<file path="src/rtl/core_mem_arbiter_pkg.sv">
// Shared types for core_mem_arbiter: FSM state, access owner, latched memory request.
package core_mem_arbiter_pkg;

    localparam int unsigned CMA_ADDR_W = 64;
    localparam int unsigned CMA_DATA_W = 64;
    localparam int unsigned CMA_STRB_W = CMA_DATA_W / 8;

    typedef enum logic [1:0] {
        ST_IDLE  = 2'd0,
        ST_ISSUE = 2'd1,
        ST_WAIT  = 2'd2
    } arb_state_e;

    typedef enum logic [1:0] {
        OWN_NONE = 2'd0,
        OWN_I    = 2'd1,
        OWN_D    = 2'd2
    } arb_owner_e;

    typedef struct packed {
        logic                  we;
        logic [CMA_ADDR_W-1:0] addr;
        logic [CMA_DATA_W-1:0] wdata;
        logic [CMA_STRB_W-1:0] wstrb;
    } mem_req_t;

    // Fetches are always reads with no byte enables.
    function automatic mem_req_t fetch_req(input logic [CMA_ADDR_W-1:0] addr);
        mem_req_t r;
        r.we    = 1'b0;
        r.addr  = addr;
        r.wdata = '0;
        r.wstrb = '0;
        return r;
    endfunction

endpackage

</file>
<file path="src/rtl/core_mem_arbiter_if.sv">
// Bus bundle for core_mem_arbiter: fetch, data and memory-port signals.
// slave = the arbiter, master = requesters plus memory model.
interface core_mem_arbiter_if
    import core_mem_arbiter_pkg::*;
#(
    parameter int unsigned ADDR_W = CMA_ADDR_W,
    parameter int unsigned DATA_W = CMA_DATA_W
);
    logic                  i_req;
    logic [ADDR_W-1:0]     i_addr;
    logic                  i_kill;
    logic                  i_ack;
    logic [DATA_W-1:0]     i_rdata;
    logic                  d_req;
    logic                  d_we;
    logic [ADDR_W-1:0]     d_addr;
    logic [DATA_W-1:0]     d_wdata;
    logic [DATA_W/8-1:0]   d_wstrb;
    logic                  d_ack;
    logic [DATA_W-1:0]     d_rdata;
    logic                  m_req_valid;
    logic                  m_req_ready;
    logic                  m_we;
    logic [ADDR_W-1:0]     m_addr;
    logic [DATA_W-1:0]     m_wdata;
    logic [DATA_W/8-1:0]   m_wstrb;
    logic                  m_resp_valid;
    logic [DATA_W-1:0]     m_rdata;

    modport slave (
        input  i_req, i_addr, i_kill, d_req, d_we, d_addr, d_wdata, d_wstrb,
        input  m_req_ready, m_resp_valid, m_rdata,
        output i_ack, i_rdata, d_ack, d_rdata,
        output m_req_valid, m_we, m_addr, m_wdata, m_wstrb
    );

    modport master (
        output i_req, i_addr, i_kill, d_req, d_we, d_addr, d_wdata, d_wstrb,
        output m_req_ready, m_resp_valid, m_rdata,
        input  i_ack, i_rdata, d_ack, d_rdata,
        input  m_req_valid, m_we, m_addr, m_wdata, m_wstrb
    );
endinterface

</file>
<file path="src/rtl/core_mem_arb_pick.sv">
// Grant selection for core_mem_arbiter. Data has priority; with
// CORE_MEM_ARB_FAIRNESS_EN a burst counter forces a fetch grant after D_BURST_MAX data grants.
module core_mem_arb_pick #(
    parameter int unsigned D_BURST_MAX = 4
) (
`ifdef CORE_MEM_ARB_FAIRNESS_EN
    input  logic clock,
    input  logic reset,
`endif
    input  logic arb_en,
    input  logic i_req,
    input  logic i_kill,
    input  logic d_req,
    output logic grant_i,
    output logic grant_d
);
    logic i_elig;

    assign i_elig = i_req && !i_kill;

    if (D_BURST_MAX == 0) begin : g_burst_range
        $error("core_mem_arb_pick: D_BURST_MAX must be at least 1");
    end

`ifdef CORE_MEM_ARB_FAIRNESS_EN
    localparam int unsigned CNT_W = $clog2(D_BURST_MAX + 1);

    logic [CNT_W-1:0] burst_q;
    logic [CNT_W-1:0] burst_d;
    logic             force_i;

    // Grant selection: a saturated burst count lets an eligible fetch jump ahead of data
    always_comb begin
        force_i = (burst_q == CNT_W'(D_BURST_MAX));
        grant_i = arb_en && i_elig && (!d_req || force_i);
        grant_d = arb_en && d_req && !grant_i;
    end

    // Burst count: data grants taken while a fetch is waiting
    always_comb begin
        burst_d = burst_q;
        if (grant_i || !i_elig) begin
            burst_d = '0;
        end else if (grant_d && !force_i) begin
            burst_d = burst_q + CNT_W'(1);
        end else begin
            burst_d = burst_q;
        end
    end

    // Burst counter register
    always_ff @(posedge clock or negedge reset) begin
        if (!reset) begin
            burst_q <= '0;
        end else begin
            burst_q <= burst_d;
        end
    end
`else
    // Grant selection: strict data priority
    always_comb begin
        grant_d = arb_en && d_req;
        grant_i = arb_en && i_elig && !d_req;
    end
`endif

endmodule

</file>
<file path="src/rtl/core_mem_arbiter.sv">
// core_mem_arbiter: one memory port shared by fetch and data, one access in flight.
// Optional CORE_MEM_ARB_FAIRNESS_EN bounds how long a fetch can be starved by data.
module core_mem_arbiter
    import core_mem_arbiter_pkg::*;
#(
    parameter int unsigned ADDR_W      = CMA_ADDR_W,
    parameter int unsigned DATA_W      = CMA_DATA_W,
    parameter int unsigned D_BURST_MAX = 4
) (
    input  logic              clock,
    input  logic              reset,
    core_mem_arbiter_if.slave bus
);
    localparam int unsigned STRB_W = DATA_W / 8;

    arb_state_e state_q;
    arb_state_e state_d;
    arb_owner_e owner_q;
    arb_owner_e owner_d;
    logic       kill_q;
    logic       kill_d;
    mem_req_t   req_q;
    mem_req_t   req_d;
    logic       arb_en;
    logic       grant_i;
    logic       grant_d;
    logic       resp_fire;
    logic       i_ack_c;
    logic       d_ack_c;

    assign arb_en = (state_q == ST_IDLE);

    core_mem_arb_pick #(
        .D_BURST_MAX (D_BURST_MAX)
    ) u_pick (
`ifdef CORE_MEM_ARB_FAIRNESS_EN
        .clock   (clock),
        .reset   (reset),
`endif
        .arb_en  (arb_en),
        .i_req   (bus.i_req),
        .i_kill  (bus.i_kill),
        .d_req   (bus.d_req),
        .grant_i (grant_i),
        .grant_d (grant_d)
    );

    // State, owner, kill flag and latched request registers
    always_ff @(posedge clock or negedge reset) begin
        if (!reset) begin
            state_q <= ST_IDLE;
            owner_q <= OWN_NONE;
            kill_q  <= 1'b0;
            req_q   <= '0;
        end else begin
            state_q <= state_d;
            owner_q <= owner_d;
            kill_q  <= kill_d;
            req_q   <= req_d;
        end
    end

    // Next-state selection
    always_comb begin
        state_d = state_q;
        case (state_q)
            ST_IDLE: begin
                if (grant_i || grant_d) state_d = ST_ISSUE;
                else                    state_d = ST_IDLE;
            end
            ST_ISSUE: begin
                if (bus.m_req_ready) state_d = ST_WAIT;
                else                 state_d = ST_ISSUE;
            end
            ST_WAIT: begin
                if (bus.m_resp_valid) state_d = ST_IDLE;
                else                  state_d = ST_WAIT;
            end
            default: state_d = ST_IDLE;
        endcase
    end

    // Request capture and owner tracking; a killed fetch still runs to completion
    always_comb begin
        owner_d = owner_q;
        kill_d  = kill_q;
        req_d   = req_q;
        case (state_q)
            ST_IDLE: begin
                kill_d = 1'b0;
                if (grant_d) begin
                    owner_d     = OWN_D;
                    req_d.we    = bus.d_we;
                    req_d.addr  = CMA_ADDR_W'(bus.d_addr);
                    req_d.wdata = CMA_DATA_W'(bus.d_wdata);
                    req_d.wstrb = CMA_STRB_W'(bus.d_wstrb);
                end else if (grant_i) begin
                    owner_d = OWN_I;
                    req_d   = fetch_req(CMA_ADDR_W'(bus.i_addr));
                end else begin
                    owner_d = OWN_NONE;
                end
            end
            ST_ISSUE: begin
                if (owner_q == OWN_I && bus.i_kill) kill_d = 1'b1;
                else                                kill_d = kill_q;
            end
            ST_WAIT: begin
                if (bus.m_resp_valid) begin
                    owner_d = OWN_NONE;
                    kill_d  = 1'b0;
                end else if (owner_q == OWN_I && bus.i_kill) begin
                    kill_d = 1'b1;
                end else begin
                    kill_d = kill_q;
                end
            end
            default: begin
                owner_d = OWN_NONE;
                kill_d  = 1'b0;
            end
        endcase
    end

    // Outputs: memory fields straight from registers, acks in the response cycle only
    always_comb begin
        resp_fire       = (state_q == ST_WAIT) && bus.m_resp_valid;
        d_ack_c         = resp_fire && (owner_q == OWN_D);
        i_ack_c         = resp_fire && (owner_q == OWN_I) && !kill_q && !bus.i_kill;
        bus.m_req_valid = (state_q == ST_ISSUE);
        bus.m_we        = req_q.we;
        bus.m_addr      = ADDR_W'(req_q.addr);
        bus.m_wdata     = DATA_W'(req_q.wdata);
        bus.m_wstrb     = STRB_W'(req_q.wstrb);
        bus.i_ack       = i_ack_c;
        bus.d_ack       = d_ack_c;
        if (i_ack_c) bus.i_rdata = bus.m_rdata;
        else         bus.i_rdata = '0;
        if (d_ack_c) bus.d_rdata = bus.m_rdata;
        else         bus.d_rdata = '0;
    end

endmodule

</file>
<file path="src/flat_wrapper.sv">
// flat-port wrapper written by rule: the top's interface ports become plain ports
module core_mem_arbiter_flat import core_mem_arbiter_pkg::*;
#(
    parameter int unsigned ADDR_W      = CMA_ADDR_W,
    parameter int unsigned DATA_W      = CMA_DATA_W,
    parameter int unsigned D_BURST_MAX = 4
)
  (clock, reset, bus_i_req, bus_i_addr, bus_i_kill, bus_d_req, bus_d_we, bus_d_addr, bus_d_wdata, bus_d_wstrb, bus_m_req_ready, bus_m_resp_valid, bus_m_rdata, bus_i_ack, bus_i_rdata, bus_d_ack, bus_d_rdata, bus_m_req_valid, bus_m_we, bus_m_addr, bus_m_wdata, bus_m_wstrb);
  core_mem_arbiter_if #(.ADDR_W(ADDR_W), .DATA_W(DATA_W)) bus_i ();
  input  logic clock;
  input  logic reset;
  input wire logic [$bits(bus_i.i_req)-1:0] bus_i_req;
  input wire logic [$bits(bus_i.i_addr)-1:0] bus_i_addr;
  input wire logic [$bits(bus_i.i_kill)-1:0] bus_i_kill;
  input wire logic [$bits(bus_i.d_req)-1:0] bus_d_req;
  input wire logic [$bits(bus_i.d_we)-1:0] bus_d_we;
  input wire logic [$bits(bus_i.d_addr)-1:0] bus_d_addr;
  input wire logic [$bits(bus_i.d_wdata)-1:0] bus_d_wdata;
  input wire logic [$bits(bus_i.d_wstrb)-1:0] bus_d_wstrb;
  input wire logic [$bits(bus_i.m_req_ready)-1:0] bus_m_req_ready;
  input wire logic [$bits(bus_i.m_resp_valid)-1:0] bus_m_resp_valid;
  input wire logic [$bits(bus_i.m_rdata)-1:0] bus_m_rdata;
  output wire logic [$bits(bus_i.i_ack)-1:0] bus_i_ack;
  output wire logic [$bits(bus_i.i_rdata)-1:0] bus_i_rdata;
  output wire logic [$bits(bus_i.d_ack)-1:0] bus_d_ack;
  output wire logic [$bits(bus_i.d_rdata)-1:0] bus_d_rdata;
  output wire logic [$bits(bus_i.m_req_valid)-1:0] bus_m_req_valid;
  output wire logic [$bits(bus_i.m_we)-1:0] bus_m_we;
  output wire logic [$bits(bus_i.m_addr)-1:0] bus_m_addr;
  output wire logic [$bits(bus_i.m_wdata)-1:0] bus_m_wdata;
  output wire logic [$bits(bus_i.m_wstrb)-1:0] bus_m_wstrb;
  assign bus_i.i_req = bus_i_req;
  assign bus_i.i_addr = bus_i_addr;
  assign bus_i.i_kill = bus_i_kill;
  assign bus_i.d_req = bus_d_req;
  assign bus_i.d_we = bus_d_we;
  assign bus_i.d_addr = bus_d_addr;
  assign bus_i.d_wdata = bus_d_wdata;
  assign bus_i.d_wstrb = bus_d_wstrb;
  assign bus_i.m_req_ready = bus_m_req_ready;
  assign bus_i.m_resp_valid = bus_m_resp_valid;
  assign bus_i.m_rdata = bus_m_rdata;
  assign bus_i_ack = bus_i.i_ack;
  assign bus_i_rdata = bus_i.i_rdata;
  assign bus_d_ack = bus_i.d_ack;
  assign bus_d_rdata = bus_i.d_rdata;
  assign bus_m_req_valid = bus_i.m_req_valid;
  assign bus_m_we = bus_i.m_we;
  assign bus_m_addr = bus_i.m_addr;
  assign bus_m_wdata = bus_i.m_wdata;
  assign bus_m_wstrb = bus_i.m_wstrb;
  core_mem_arbiter #(.ADDR_W(ADDR_W), .DATA_W(DATA_W), .D_BURST_MAX(D_BURST_MAX)) u_core (.clock(clock), .reset(reset), .bus(bus_i));
endmodule
</file>
<file path="config.mk">
export PLATFORM = asap7
export DESIGN_NAME = core_mem_arbiter_flat
export DESIGN_NICKNAME = d
export VERILOG_FILES = /design/src/rtl/core_mem_arbiter_pkg.sv /design/src/rtl/core_mem_arbiter_if.sv /design/src/rtl/core_mem_arb_pick.sv /design/src/rtl/core_mem_arbiter.sv /design/src/flat_wrapper.sv
export SDC_FILE = /design/constraint.sdc
export NUM_CORES = 1
export LEC_CHECK = 0
export BUFFER_PORTS_ARGS = -buffer_cell BUFx4_ASAP7_75t_R
export CORE_AREA = 0.8 0.8 17.7 17.9
export CORNER = BC
export CTS_BUF_LIST = BUFx16f_ASAP7_75t_R
export DETAILED_ROUTE_END_ITERATION = 7
export DIE_AREA = 0 0 18.5 18.7
export PLACE_DENSITY = 0.72
export SLEW_MARGIN = 15
export SYNTH_ARGS = -nofsm -noshare
export SYNTH_HDL_FRONTEND = slang
export SYNTH_SLANG_ARGS = --single-unit
</file>
<file path="constraint.sdc">
# times in ps, capacitances in fF
create_clock -name clock -period 203 [get_ports clock]
set_input_delay 10.15 -clock clock [delete_from_list [all_inputs] [get_ports clock]]
set_output_delay 10.15 -clock clock [all_outputs]
set_load 10 [all_outputs]
</file>
==> impl_results.md, run 1 <==
- Status: finished with violations
- Failing checks: negative setup slack
- Layout Nets: 2,068
- CP cell instances: INVx1 > AND2x2 > AND4x2 > BUFx12f > BUFx12f > AND2x2 > BUFx6f
- Max incr delay on CP: 42 ps
- Post-Syn Area: 105 um2
- Post-route ant nets: 0
- Clock Pin Slew Worst Setup and Hold Paths: roughly 14 ps
- Gr ovfl total: 0
- Number of I/O pins: 540
- Vias in the first global route: 11,100
- Pwr dens: 38,900 mW/mm2
- Critical path peak fanout: 14
- Post-layout minimum cycle time: 234 ps
- Initial Utilization: 36.8%
- CTS root buffer: BUFx16f
- Internal power: 4440 uW
- Max-cap violations: 0
- Most frequent cells in the layout: 474 x BUFx4, 413 x BUFx2, 145 x INVx1, 142 x DFFASRHQNx1, 142 x TIEHIx1
- GP Congestion: roughly 0.60
- Fin Clk Skew: 4.14 ps
- Sw Share: 47.1%
- Total CTS buffers: 17
- FF/Latch Area: between 50 and 60 um2
- WL M2: 1270 um
- Core Footprint: 287 um2
- Slowest library cell on the worst path: DFFASRHQNx1
- WL final: 4310 um
- Mean Syn Cell Area: 0.151 um2
- Die X: roughly 19 um
- Most common cell after layout, fill and taps aside: BUFx4
- Register area share after synthesis: between 50% and 60%
- Fmax: 4270 MHz
- Peak supply drop: 15.9 mV
- Worst-Margin Slew: between 100 and 150 ps
- H-tree depth: 4
- Cells after DPL: around 1,500
- Filler instances: 1,107
- Share of layout cells above drive strength 1: between 60% and 70%
- Die ar.: 346 um2
- Sequential cell fraction of total power: 24.4%
- Iter 0 DRT Violations: 349
- Final std cells w/o fill: 1,935
- Area growth syn-to-layout: 105%
- Clock share of power: between 15 and 20%
- Worst slack at placement: between 10 and 15 ps
- Routed vias: 12,300
- Post-DP Area: 168 um2
- PortBufs: about 540
- Synth Instances: 696
- Routed wl M3: approximately 2100 um
- Vias per cell: ~6.3
- Max-slew violations: 0
- Final period utilization: 115%
- Drc violations: 0
- Row cnt: 63
- Synthesis-stage register bit count: 142
- Tot GR Track Use: 13.7%
- Synth warn: 1
- RSZ-0062 raised after global routing: yes
- Crit path buf inv count: 4
- Worst setup path class: reg2out
- Net Switching: 3960 uW
- Worst hold path class: in2reg
- Worst path top cell family by delay: simple AND/OR/NAND/NOR gates
- Final hold violations: 0
- Die Y: 18.7 um
- Hold slack: slightly below 4 ps
- Headroom to the max-slew limit: 54.6%
- Worst setup margin: -31.2 ps
- First-pass GRT wire length: 5930 um
- Combinational share of power: 58.7%
- Final setup violation count: 130
- Critical path arrival: 224 ps
- Inserted Diodes: 0
- Crit. End Element: output pin
- Drt first pass iters: 4
- Crit start category: register
- CTS tree: built
- Worst EP required: 193 ps
- Area of the multi-input gates: 40.3 um2
- Routed WL per cell: 2.23 um
- Worst skew pair latency: 47 ps
- DP HPWL: 2920 um
- Largest buffer count on any clock path: 2
- Synth cell types: 23
- CTS Sinks: 142
- Post-route cell area: 216 um2
- Largest net degree at the start of global routing: 75
- P_leak: 0.134 uW
- M4 WL: 639 um
synthesized netlist by cell type:
cell / number / area, um2
OR3x1: 1 / 0.0875
BUFx4f: 9 / 1.05
AND2x2: 124 / 10.8
BUFx3: 5 / 0.437
OAI22x1: 61 / 8.89
AO32x1: 73 / 8.51
INVx1: 145 / 6.34
OAI21x1: 2 / 0.233
AND4x1: 2 / 0.204
BUFx6f: 7 / 1.02
AO21x1: 1 / 0.0875
DFFASRHQNx1: 142 / 53.8
OR5x1: 1 / 0.117
AND2x4: 7 / 1.02
BUFx12f: 5 / 1.31
BUFx2: 33 / 2.41
NAND2x1: 2 / 0.175
AOI21x1: 63 / 7.35
AO22x1: 2 / 0.262
AOI211x1: 3 / 0.525
AND3x1: 1 / 0.0875
NOR2x1: 6 / 0.525
TIEHIx1: 1 / 0.0437
routing by layer:
| layer | vias up | GRT usage, % |
|---|---|---|
| M7 | - | 0 |
| M4 | 304 | 8.26 |
| M1 | 4378 | - |
| M6 | 0 | 0 |
| M3 | 1238 | 27.6 |
| M2 | 6342 | 26.4 |
| M5 | 2 | 5.34 |
final cells by class:
class	count	share of cell area (%)
clock buffer	17	2.52
tap	126	1.70
inverter	145	2.94
sequential	142	24.9
tie	142	2.87
multi-input combinational	349	18.7
clock inverter	15	1.63
timing repair buffer	999	44.8
worst reg2reg max path, stage by stage (launching register included):
cell         delay, ps
DFFASRHQNx1         42
BUFx3               16
AND2x2              21
NAND2x2             22
BUFx6f              28
BUFx3               25
AOI21x1             11
BUFx2               14
state kept, by name, summed over array words and instances, names as in the netlist:
signal              flops
u_core.kill_q           1
u_core.bus.m_wdata     64
u_core.bus.m_we         1
u_core.owner_q          2
u_core.bus.m_wstrb      8
u_core.bus.m_addr      64
u_core.state_q          2
cells by family (layout without fill, tap and decap cells):
logic type,count (synthesis),after routing,share of synthesized area [%]
and+or+nand+nor,144,144,12.4
AOI/OAI and AO/OA,205,205,24.5
other,1,142,0.0415
DFF,142,142,51.1
buffers and inverters,204,1176,11.9
timing repair:
item	in CTS	in global routing
cloned	7	1
hold buffers	306	107
setup endpoints to repair	130	133
gates resized for setup	144	59
pin swaps	7	8
setup buffers	3	2
endpoints found under the hold margin	192	64
per-stage QoR:
step	util, %	power, uW	TNS, ps
finish	75.4	8410	-3273
global route	75.4	8590	-4135
CTS	71.2	8270	-3327
detailed placement	58.7	6580	0
global placement	58.7	6560	0
floorplan	-	5180	0
final timing paths:
kind                                              startpoint                                end  slack (ps)  depth (start not counted)
setup reg to reg                 u_core.state_q[1]$_DFF_PN0_  u_core.bus.m_addr[34]$_DFFE_PN0P_           7                          7
max in group asynchronous                              reset   u_core.bus.m_addr[0]$_DFFE_PN0P_         120                          5
hold reg to reg            u_core.bus.m_addr[13]$_DFFE_PN0P_  u_core.bus.m_addr[13]$_DFFE_PN0P_          39                          1
min in group asynchronous                              reset  u_core.bus.m_addr[47]$_DFFE_PN0P_           8                          4
setup / recovery                 u_core.state_q[1]$_DFF_PN0_                    bus_d_rdata[23]         -31                          7
hold / removal                                bus_i_addr[56]  u_core.bus.m_addr[56]$_DFFE_PN0P_           4                          5
power groups by stage:
stage | sequential, uW | clock, uW | combinational [uW]
floorplan | 2040 | 0 | 3140
global placement | 2060 | 0 | 4500
detailed placement | 2070 | 0 | 4510
CTS | 2050 | 1430 | 4790
global route | 2080 | 1460 | 5050
finish | 2050 | 1420 | 4930
(Power assumes the default switching activity.)
==> run 2: changes to the inputs <==
- CORE_AREA: 0.8 0.8 17.7 17.9 -> 0.8 0.8 18 18.2
- DIE_AREA: 0 0 18.5 18.7 -> 0 0 18.8 19
- PLACE_DENSITY: 0.72 -> 0.71
- SYNTH_HIERARCHICAL: not set -> 1
- SYNTH_MINIMUM_KEEP_SIZE: not set -> 0
==> run 2 against run 1 <==
- the run still ends with negative setup slack unresolved
- synthesized area up 5.8%
- register-to-register slack worse by 25 ps
- worst setup slack better by 13 ps
- sequential share of layout area down 0.65 points
- clock power down 5%
- first-iteration DRC count down 14%
- global-route usage up 0.53 points
- sequential power about the same
- total power up 6.7%
- die area up 3.3%
- worst hold slack about the same
- combinational power up 12%
==> impl_results.md, run 2 <==
- Status: finished with violations (unchanged)
- Failing checks: negative setup slack (unchanged)
- Share of layout cells above drive strength 1: 58.7% (was 64.5%)
- Synthesis-stage register bit count: 142 (unchanged)
- Post-DP Area: 175 um2 (was 168 um2)
- CTS root buffer: BUFx16f (unchanged)
- Row cnt: 64 (was 63)
- Max-slew violations: 0 (unchanged)
- Post-layout minimum cycle time: 222 ps (was 234 ps)
- DP HPWL: 2960 um (was 2920 um)
- P_leak: 0.149 uW (was 0.134 uW)
- H-tree depth: 4 (unchanged)
- PortBufs: 539 (unchanged)
- Post-synth top area share: 48.3% (was 51.1%)
- Headroom to the max-slew limit: 49.3% (was 54.6%)
- Worst-Margin Slew: 162 ps (was 145 ps)
- Total CTS buffers: 17 (unchanged)
- Post-synth top area cell: DFFASRHQNx1 (unchanged)
- Filler instances: 1,177 (was 1,107)
- Worst setup margin: -18.5 ps (was -31.2 ps)
- Commonest cells post-synth: 211 x INVx1, 142 x DFFASRHQNx1, 74 x AO32x1, 69 x AND2x2, 68 x AND3x1 (was 145 x INVx1, 142 x DFFASRHQNx1, 124 x AND2x2, 73 x AO32x1, 63 x AOI21x1)
- Most common cell after layout, fill and taps aside: BUFx4 (unchanged)
- Worst R2R Setup Slack: -19 ps (was 7 ps)
- Pwr dens: 40,400 mW/mm2 (was 38,900 mW/mm2)
- Max-cap violations: 0 (unchanged)
- Async set-or-reset flop fraction in the synthesized netlist: 100% (unchanged)
- Synth cell types: 20 (was 23)
- Vias in the first global route: 12,100 (was 11,100)
- Layout Nets: 2,102 (was 2,068)
- Gr ovfl total: 0 (unchanged)
- Drc violations: 0 (unchanged)
- Die Y: 19 um (was 18.7 um)
- R2r endpoint: u_core/bus.m_addr[28]$_DFFE_PN0P_ (was u_core.bus.m_addr[34]$_DFFE_PN0P_)
- Vias per cell: 6.40 (was 6.34)
- CP cell instances: BUFx3 > AND2x4 > AND2x4 > OA211x2 > BUFx3 > BUFx6f > OA211x2 > AOI21x1 (was INVx1 > AND2x2 > AND4x2 > BUFx12f > BUFx12f > AND2x2 > BUFx6f)
- Main synth FF type: DFFASRHQNx1 (unchanged)
- Post-route cell area: 222 um2 (was 216 um2)
- Area growth syn-to-layout: 99.0% (was 105%)
- Critical path peak fanout: 9 (was 14)
- Drt first pass iters: 4 (unchanged)
- Beginning of the worst register-to-register path: u_core/state_q[1]$_DFF_PN0_ (was u_core.state_q[1]$_DFF_PN0_)
- CTS Sinks: 142 (unchanged)
- Final std cells w/o fill: 1,970 (was 1,935)
- Routed vias: 12,600 (was 12,300)
- Fin Clk Skew: 2.74 ps (was 4.14 ps)
- Clock Pin Slew Worst Setup and Hold Paths: 9 ps (was 14 ps)
- Largest net degree at the start of global routing: 62 (was 75)
- RSZ-0062 raised after global routing: yes (unchanged)
- Worst setup path class: reg2reg (was reg2out)
- Core Footprint: 297 um2 (was 287 um2)
- Inserted Diodes: 0 (unchanged)
- Most frequent cells in the layout: 411 x BUFx4, 280 x BUFx2, 208 x INVx1, 142 x DFFASRHQNx1, 142 x TIEHIx1 (was 474 x BUFx4, 413 x BUFx2, 145 x INVx1, 142 x DFFASRHQNx1, 142 x TIEHIx1)
- Number of I/O pins: 540 (unchanged)
- Crit start category: register (unchanged)
- Synth area leaders: DFFASRHQNx1 48%, INVx1 8.3%, AO32x1 7.7% (was DFFASRHQNx1 51%, AND2x2 10%, OAI22x1 8.4%)
- Hold Crit Start: bus_d_req (was bus_i_addr[56])
- Worst EP required: 233 ps (was 193 ps)
- Worst hold path class: in2reg (unchanged)
- Post-Syn Area: 111 um2 (was 105 um2)
- Reg2Reg Depth: 8 (was 7)
- Max incr delay on CP: 42 ps (about the same)
- First-pass GRT wire length: 6370 um (was 5930 um)
- Slowest library cell on the worst path: DFFASRHQNx1 (unchanged)
- Mean Syn Cell Area: 0.132 um2 (was 0.151 um2)
- Cells after DPL: 1,609 (was 1,477)
- Register area share after synthesis: 48.3% (was 51.1%)
- GP Congestion: 0.628 (was 0.597)
- Post-route ant nets: 0 (unchanged)
- Worst path top cell family by delay: compound AO/OA/AOI/OAI gates (was simple AND/OR/NAND/NOR gates)
- Final hold violations: 0 (unchanged)
- Tot GR Track Use: 14.2% (was 13.7%)
- WHS Endpoint: u_core/bus.m_wdata[2]$_DFFE_PN0P_ (was u_core.bus.m_addr[56]$_DFFE_PN0P_)
- Layout Utilization: 74.8% (was 75.4%)
- Iter 0 DRT Violations: 299 (was 349)
- Fmax: 4510 MHz (was 4270 MHz)
- CTS tree: built (unchanged)
- Initial Utilization: 37.6% (was 36.8%)
- Final setup violation count: 255 (was 130)
- Hold Path Depth: 3 (was 5)
- Crit. End Element: register (was output pin)
- Peak supply drop: 13.7 mV (was 15.9 mV)
- Die X: 18.8 um (was 18.5 um)
- Worst skew pair latency: 45 ps (was 47 ps)
- WL final: 4520 um (was 4310 um)
- Synth Instances: 843 (was 696)
- Largest buffer count on any clock path: 2 (unchanged)
- Final period utilization: 109% (was 115%)
- Crit path buf inv count: 3 (was 4)
- Routed WL per cell: 2.29 um (was 2.23 um)
- Synth warn: 34 (was 1)
- Critical path arrival: 252 ps (was 224 ps)
- Most common cell in the netlist: INVx1 (unchanged)
- Die ar.: 357 um2 (was 346 um2)
## run 2: cell count changes after synthesis, moves of 7 or more
cell / change
AND2x2: -55
AND2x4: -7
AND3x1: +67
BUFx2: +29
BUFx4f: -9
INVx1: +66
NAND2x1: +64
OA211x2: +65
OAI22x1: -61
## run 2: worst max path at each step
| stage | start | to | cells after the start |
|---|---|---|---|
| 4_1_cts | u_core/state_q[1]$_DFF_PN0_ | bus_d_rdata[35] | 6 |
| 3_3_place_gp | u_core/state_q[0]$_DFF_PN0_ | u_core/bus.m_addr[10]$_DFFE_PN0P_ | 6 |
| 5_1_grt | u_core/state_q[0]$_DFF_PN0_ | bus_d_rdata[1] | 5 |
| 3_5_place_dp | u_core/state_q[0]$_DFF_PN0_ | u_core/bus.m_addr[2]$_DFFE_PN0P_ | 6 |
| 6_report | u_core/state_q[1]$_DFF_PN0_ | u_core/bus.m_addr[28]$_DFFE_PN0P_ | 8 |
| 2_1_floorplan | u_core/state_q[0]$_DFF_PN0_ | u_core/bus.m_addr[10]$_DFFE_PN0P_ | 10 |
## run 2: repair_timing
| action | 4_1_cts | 5_1_grt |
|---|---|---|
| pin swaps | 25 | 33 |
| gates cloned | 14 | 12 |
| hold buffers | 280 | 0 |
| endpoints found under the hold margin | 180 | 0 |
| resized for setup | 273 | 128 |
| setup buffers | 7 | 20 |
| endpoints found under the setup margin | 130 | 236 |
## run 2: layout make-up
| cell class | instances | area [um2] | area share [%] |
|---|---|---|---|
| multi-input combinational | 415 | 45.4 | 20.4 |
| clock buffer | 17 | 5.45 | 2.46 |
| inverter | 212 | 9.36 | 4.22 |
| timing repair buffer | 900 | 96.0 | 43.3 |
| tap | 128 | 3.73 | 1.68 |
| clock inverter | 14 | 1.91 | 0.861 |
| sequential | 142 | 53.8 | 24.3 |
| tie | 142 | 6.21 | 2.80 |
## run 2: per-layer routing
metal | vias to the layer above | wire length [um] | global-route usage (%)
M3 | 1185 | 2240 | 29.9
M6 | 0 | 0 | 0
M5 | 0 | 303 | 6.10
M4 | 313 | 661 | 7.44
M7 | - | 0 | 0
M2 | 6517 | 1320 | 26.4
M1 | 4587 | - | -
## run 2: logic make-up after synthesis
kind of cell / count (synthesis) / share of synthesized area (%)
other: 1 / 0.0392
buffers and inverters: 286 / 13.7
flip-flops: 142 / 48.3
AO/OA/AOI/OAI: 208 / 21.8
AND/OR/NAND/NOR: 206 / 16.2
## run 2: worst register-to-register path, stage by stage, from the launching register on
cell and delay, ps:
DFFASRHQNx1 42, BUFx3 17, AND2x4 15, AND2x4 18, OA211x2 37, BUFx3 25
BUFx6f 14, OA211x2 29, AOI21x1 10
## run 2: report_power, final
part	internal, uW	switching, uW
Clock	809	538
Combinational	2210	3330
Sequential	1800	286
Total	4810	4160
## run 2: metrics by stage
step	power [uW]	setup WS (ps)	setup TNS (ps)	hold WS, ps
5_1_grt	9170	-26.2	-4492	2.05
6_report	8970	-18.5	-2821	3.93
3_3_place_gp	6970	5.66	0	21.6
4_1_cts	8590	-19.0	-2169	2.67
2_1_floorplan	5680	-35.7	-2745	-6.75
3_5_place_dp	7000	3.79	0	20.7
==> run 3: changes to the inputs <==
--- a/constraint.sdc
+++ b/constraint.sdc
@@ -4,2 +4,2 @@
 set_output_delay 10.15 -clock clock [all_outputs]
-set_load 10 [all_outputs]
+set_load 2 [all_outputs]
==> run 3 against run 2 <==
- the run still ends with negative setup slack unresolved
- clock power about the same
- worst setup slack got worse by 2.0 ps
- sequential power about the same
- clock skew about the same
==> impl_results.md, run 3 (synthesis gave the netlist of run 2 again) <==
- M4 WL: 661 um (unchanged)
- Most common cell after layout, fill and taps aside: BUFx4 (unchanged)
- CP cell instances: INVx2 > AND4x2 > BUFx6f > BUFx12f > AND3x1 > BUFx4f (was BUFx3 > AND2x4 > AND2x4 > OA211x2 > BUFx3 > BUFx6f > OA211x2 > AOI21x1)
- Gr ovfl total: 0 (unchanged)
- Drt first pass iters: 4 (unchanged)
- Most frequent cells in the layout: 442 x BUFx4, 281 x BUFx2, 210 x INVx1, 142 x DFFASRHQNx1, 142 x TIEHIx1 (was 411 x BUFx4, 280 x BUFx2, 208 x INVx1, 142 x DFFASRHQNx1, 142 x TIEHIx1)
- Final setup violation count: 209 (was 255)
- Pwr dens: 34,200 mW/mm2 (was 40,400 mW/mm2)
- Max-cap violations: 0 (unchanged)
- Layout Nets: 2,121 (was 2,102)
- Worst EP required: 193 ps (was 233 ps)
- WL final: 4500 um (was 4520 um)
- Cells after DPL: 1,609 (unchanged)
- First-pass GRT wire length: 6200 um (was 6370 um)
- Vias in the first global route: 12,000 (was 12,100)
- Die X: 18.8 um (unchanged)
- Die ar.: 357 um2 (unchanged)
- Critical path peak fanout: 8 (was 9)
- GP Congestion: 0.652 (was 0.628)
- P_leak: 0.142 uW (was 0.149 uW)
- PortBufs: 539 (unchanged)
- WL M2: 1290 um (was 1320 um)
- Status: finished with violations (unchanged)
- Total CTS buffers: 17 (unchanged)
- Worst setup path class: reg2out (was reg2reg)
- Fin Clk Skew: 2.72 ps (was 2.74 ps)
- CTS Sinks: 142 (unchanged)
- Failing checks: negative setup slack (unchanged)
- Max incr delay on CP: 45 ps (was 42 ps)
- Initial Utilization: 37.6% (unchanged)
- Largest net degree at the start of global routing: 75 (was 62)
- Final hold violations: 0 (unchanged)
- Worst-Margin Slew: 165 ps (was 162 ps)
- Routed wl M3: 2210 um (was 2240 um)
- Largest buffer count on any clock path: 2 (unchanged)
- Iter 0 DRT Violations: 332 (was 299)
- RSZ-0062 raised after global routing: yes (unchanged)
- Crit start category: register (unchanged)
- Number of I/O pins: 540 (unchanged)
- Drc violations: 0 (unchanged)
- Max-slew violations: 0 (unchanged)
- CTS root buffer: BUFx16f (unchanged)
- Die Y: 19 um (unchanged)
- Worst slack at placement: 12.1 ps (was 3.79 ps)
- Share of layout cells above drive strength 1: 58.8% (was 58.7%)
- Worst hold path class: in2reg (unchanged)
- Final period utilization: 110% (was 109%)
- Post-layout minimum cycle time: 224 ps (was 222 ps)
- DP HPWL: 2930 um (was 2960 um)
- Worst setup margin: -20.5 ps (was -18.5 ps)
- Worst R2R Setup Slack: -12 ps (was -19 ps)
- Peak supply drop: 16.6 mV (was 13.7 mV)
- Final std cells w/o fill: 1,990 (was 1,970)
- Crit. End Element: output pin (was register)
- Critical path arrival: 213 ps (was 252 ps)
- Routed WL per cell: 2.26 um (was 2.29 um)
- Core Footprint: 297 um2 (unchanged)
- Clock Pin Slew Worst Setup and Hold Paths: 11 ps (was 9 ps)
- Post-route ant nets: 0 (unchanged)
- Row cnt: 64 (unchanged)
- Filler instances: 1,303 (was 1,177)
- Fmax: 4470 MHz (was 4510 MHz)
- Final Power: 7510 uW (was 8970 uW)
- Tot GR Track Use: 13.8% (was 14.2%)
- Vias per cell: 6.33 (was 6.40)
- Worst skew pair latency: 45 ps (about the same)
- Routed vias: 12,600 (about the same)
- Headroom to the max-slew limit: 48.5% (was 49.3%)
- Inserted Diodes: 0 (unchanged)
- Area growth syn-to-layout: 96.9% (was 99.0%)
- H-tree depth: 4 (unchanged)
- CTS tree: built (unchanged)
- Slowest library cell on the worst path: DFFASRHQNx1 (unchanged)
## run 3: cell types whose count changed in the layout (fill, tap and decap cells not counted), sizes merged
cell	change
CKINVDC	-1
BUF	+20
INV	+2
AND5	-1
## run 3: worst max-delay path: cells and delay by family (launching register included)
kind	cells	cell delay [ps]
buf+inv	4	57
flops	1	45
simple gates	2	61
## run 3: per-layer routing
| layer | vias up | track usage, % |
|---|---|---|
| M7 | - | 0 |
| M6 | 0 | 0 |
| M5 | 2 | 6.67 |
| M4 | 321 | 7.22 |
| M3 | 1200 | 28.8 |
| M2 | 6460 | 25.0 |
| M1 | 4622 | - |
## run 3: area by class of cell
| cell class | instances | area [um2] | share of cell area (%) |
|---|---|---|---|
| tie | 142 | 6.21 | 2.83 |
| timing repair buffer | 920 | 94.1 | 42.9 |
| tap | 128 | 3.73 | 1.70 |
| multi-input combinational | 414 | 45.1 | 20.5 |
| inverter | 212 | 9.33 | 4.25 |
| sequential | 142 | 53.8 | 24.5 |
| clock inverter | 15 | 1.78 | 0.810 |
| clock buffer | 17 | 5.45 | 2.48 |
## run 3: per-stage QoR
stage | instance area, um2 | util, % | TNS, ps | hold WS, ps
floorplan | 119 | - | -2692 | -6.75
CTS | 211 | 71.0 | -1487 | 0.174
finish | 220 | 74.0 | -2244 | 6.15
detailed placement | 174 | 58.8 | 0 | 27.3
global placement | 174 | 58.8 | 0 | 27.7
global route | 220 | 74.0 | -3552 | 3.36
## run 3: final timing paths
check,startpoint,end,cells past startpoint
max,u_core/owner_q[0]$_DFFE_PN0P_,bus_i_rdata[50],6
min,bus_d_wdata[37],u_core/bus.m_wdata[37]$_DFFE_PN0P_,4
max reg2reg,u_core/state_q[1]$_DFF_PN0_,u_core/bus.m_wdata[30]$_DFFE_PN0P_,9
min reg2reg,u_core/bus.m_addr[26]$_DFFE_PN0P_,u_core/bus.m_addr[26]$_DFFE_PN0P_,1
max in group asynchronous,reset,u_core/bus.m_addr[19]$_DFFE_PN0P_,4
min in group asynchronous,reset,u_core/bus.m_wdata[62]$_DFFE_PN0P_,4
## run 3: where the power goes
group          switching [uW]  total (uW)  internal [uW]
sequential                286        2080           1800
clock                     544        1350            810
combinational            1840        4080           2240
total                    2670        7510           4840
## run 3: timing repair
item | 4_1_cts | 5_1_grt
pin swaps | 52 | 53
hold buffers | 280 | 1
setup buffers | 9 | 21
gates resized for setup | 223 | 99
cloned | 12 | 26
endpoints found under the setup margin | 130 | 220
endpoints found under the hold margin | 178 | 1
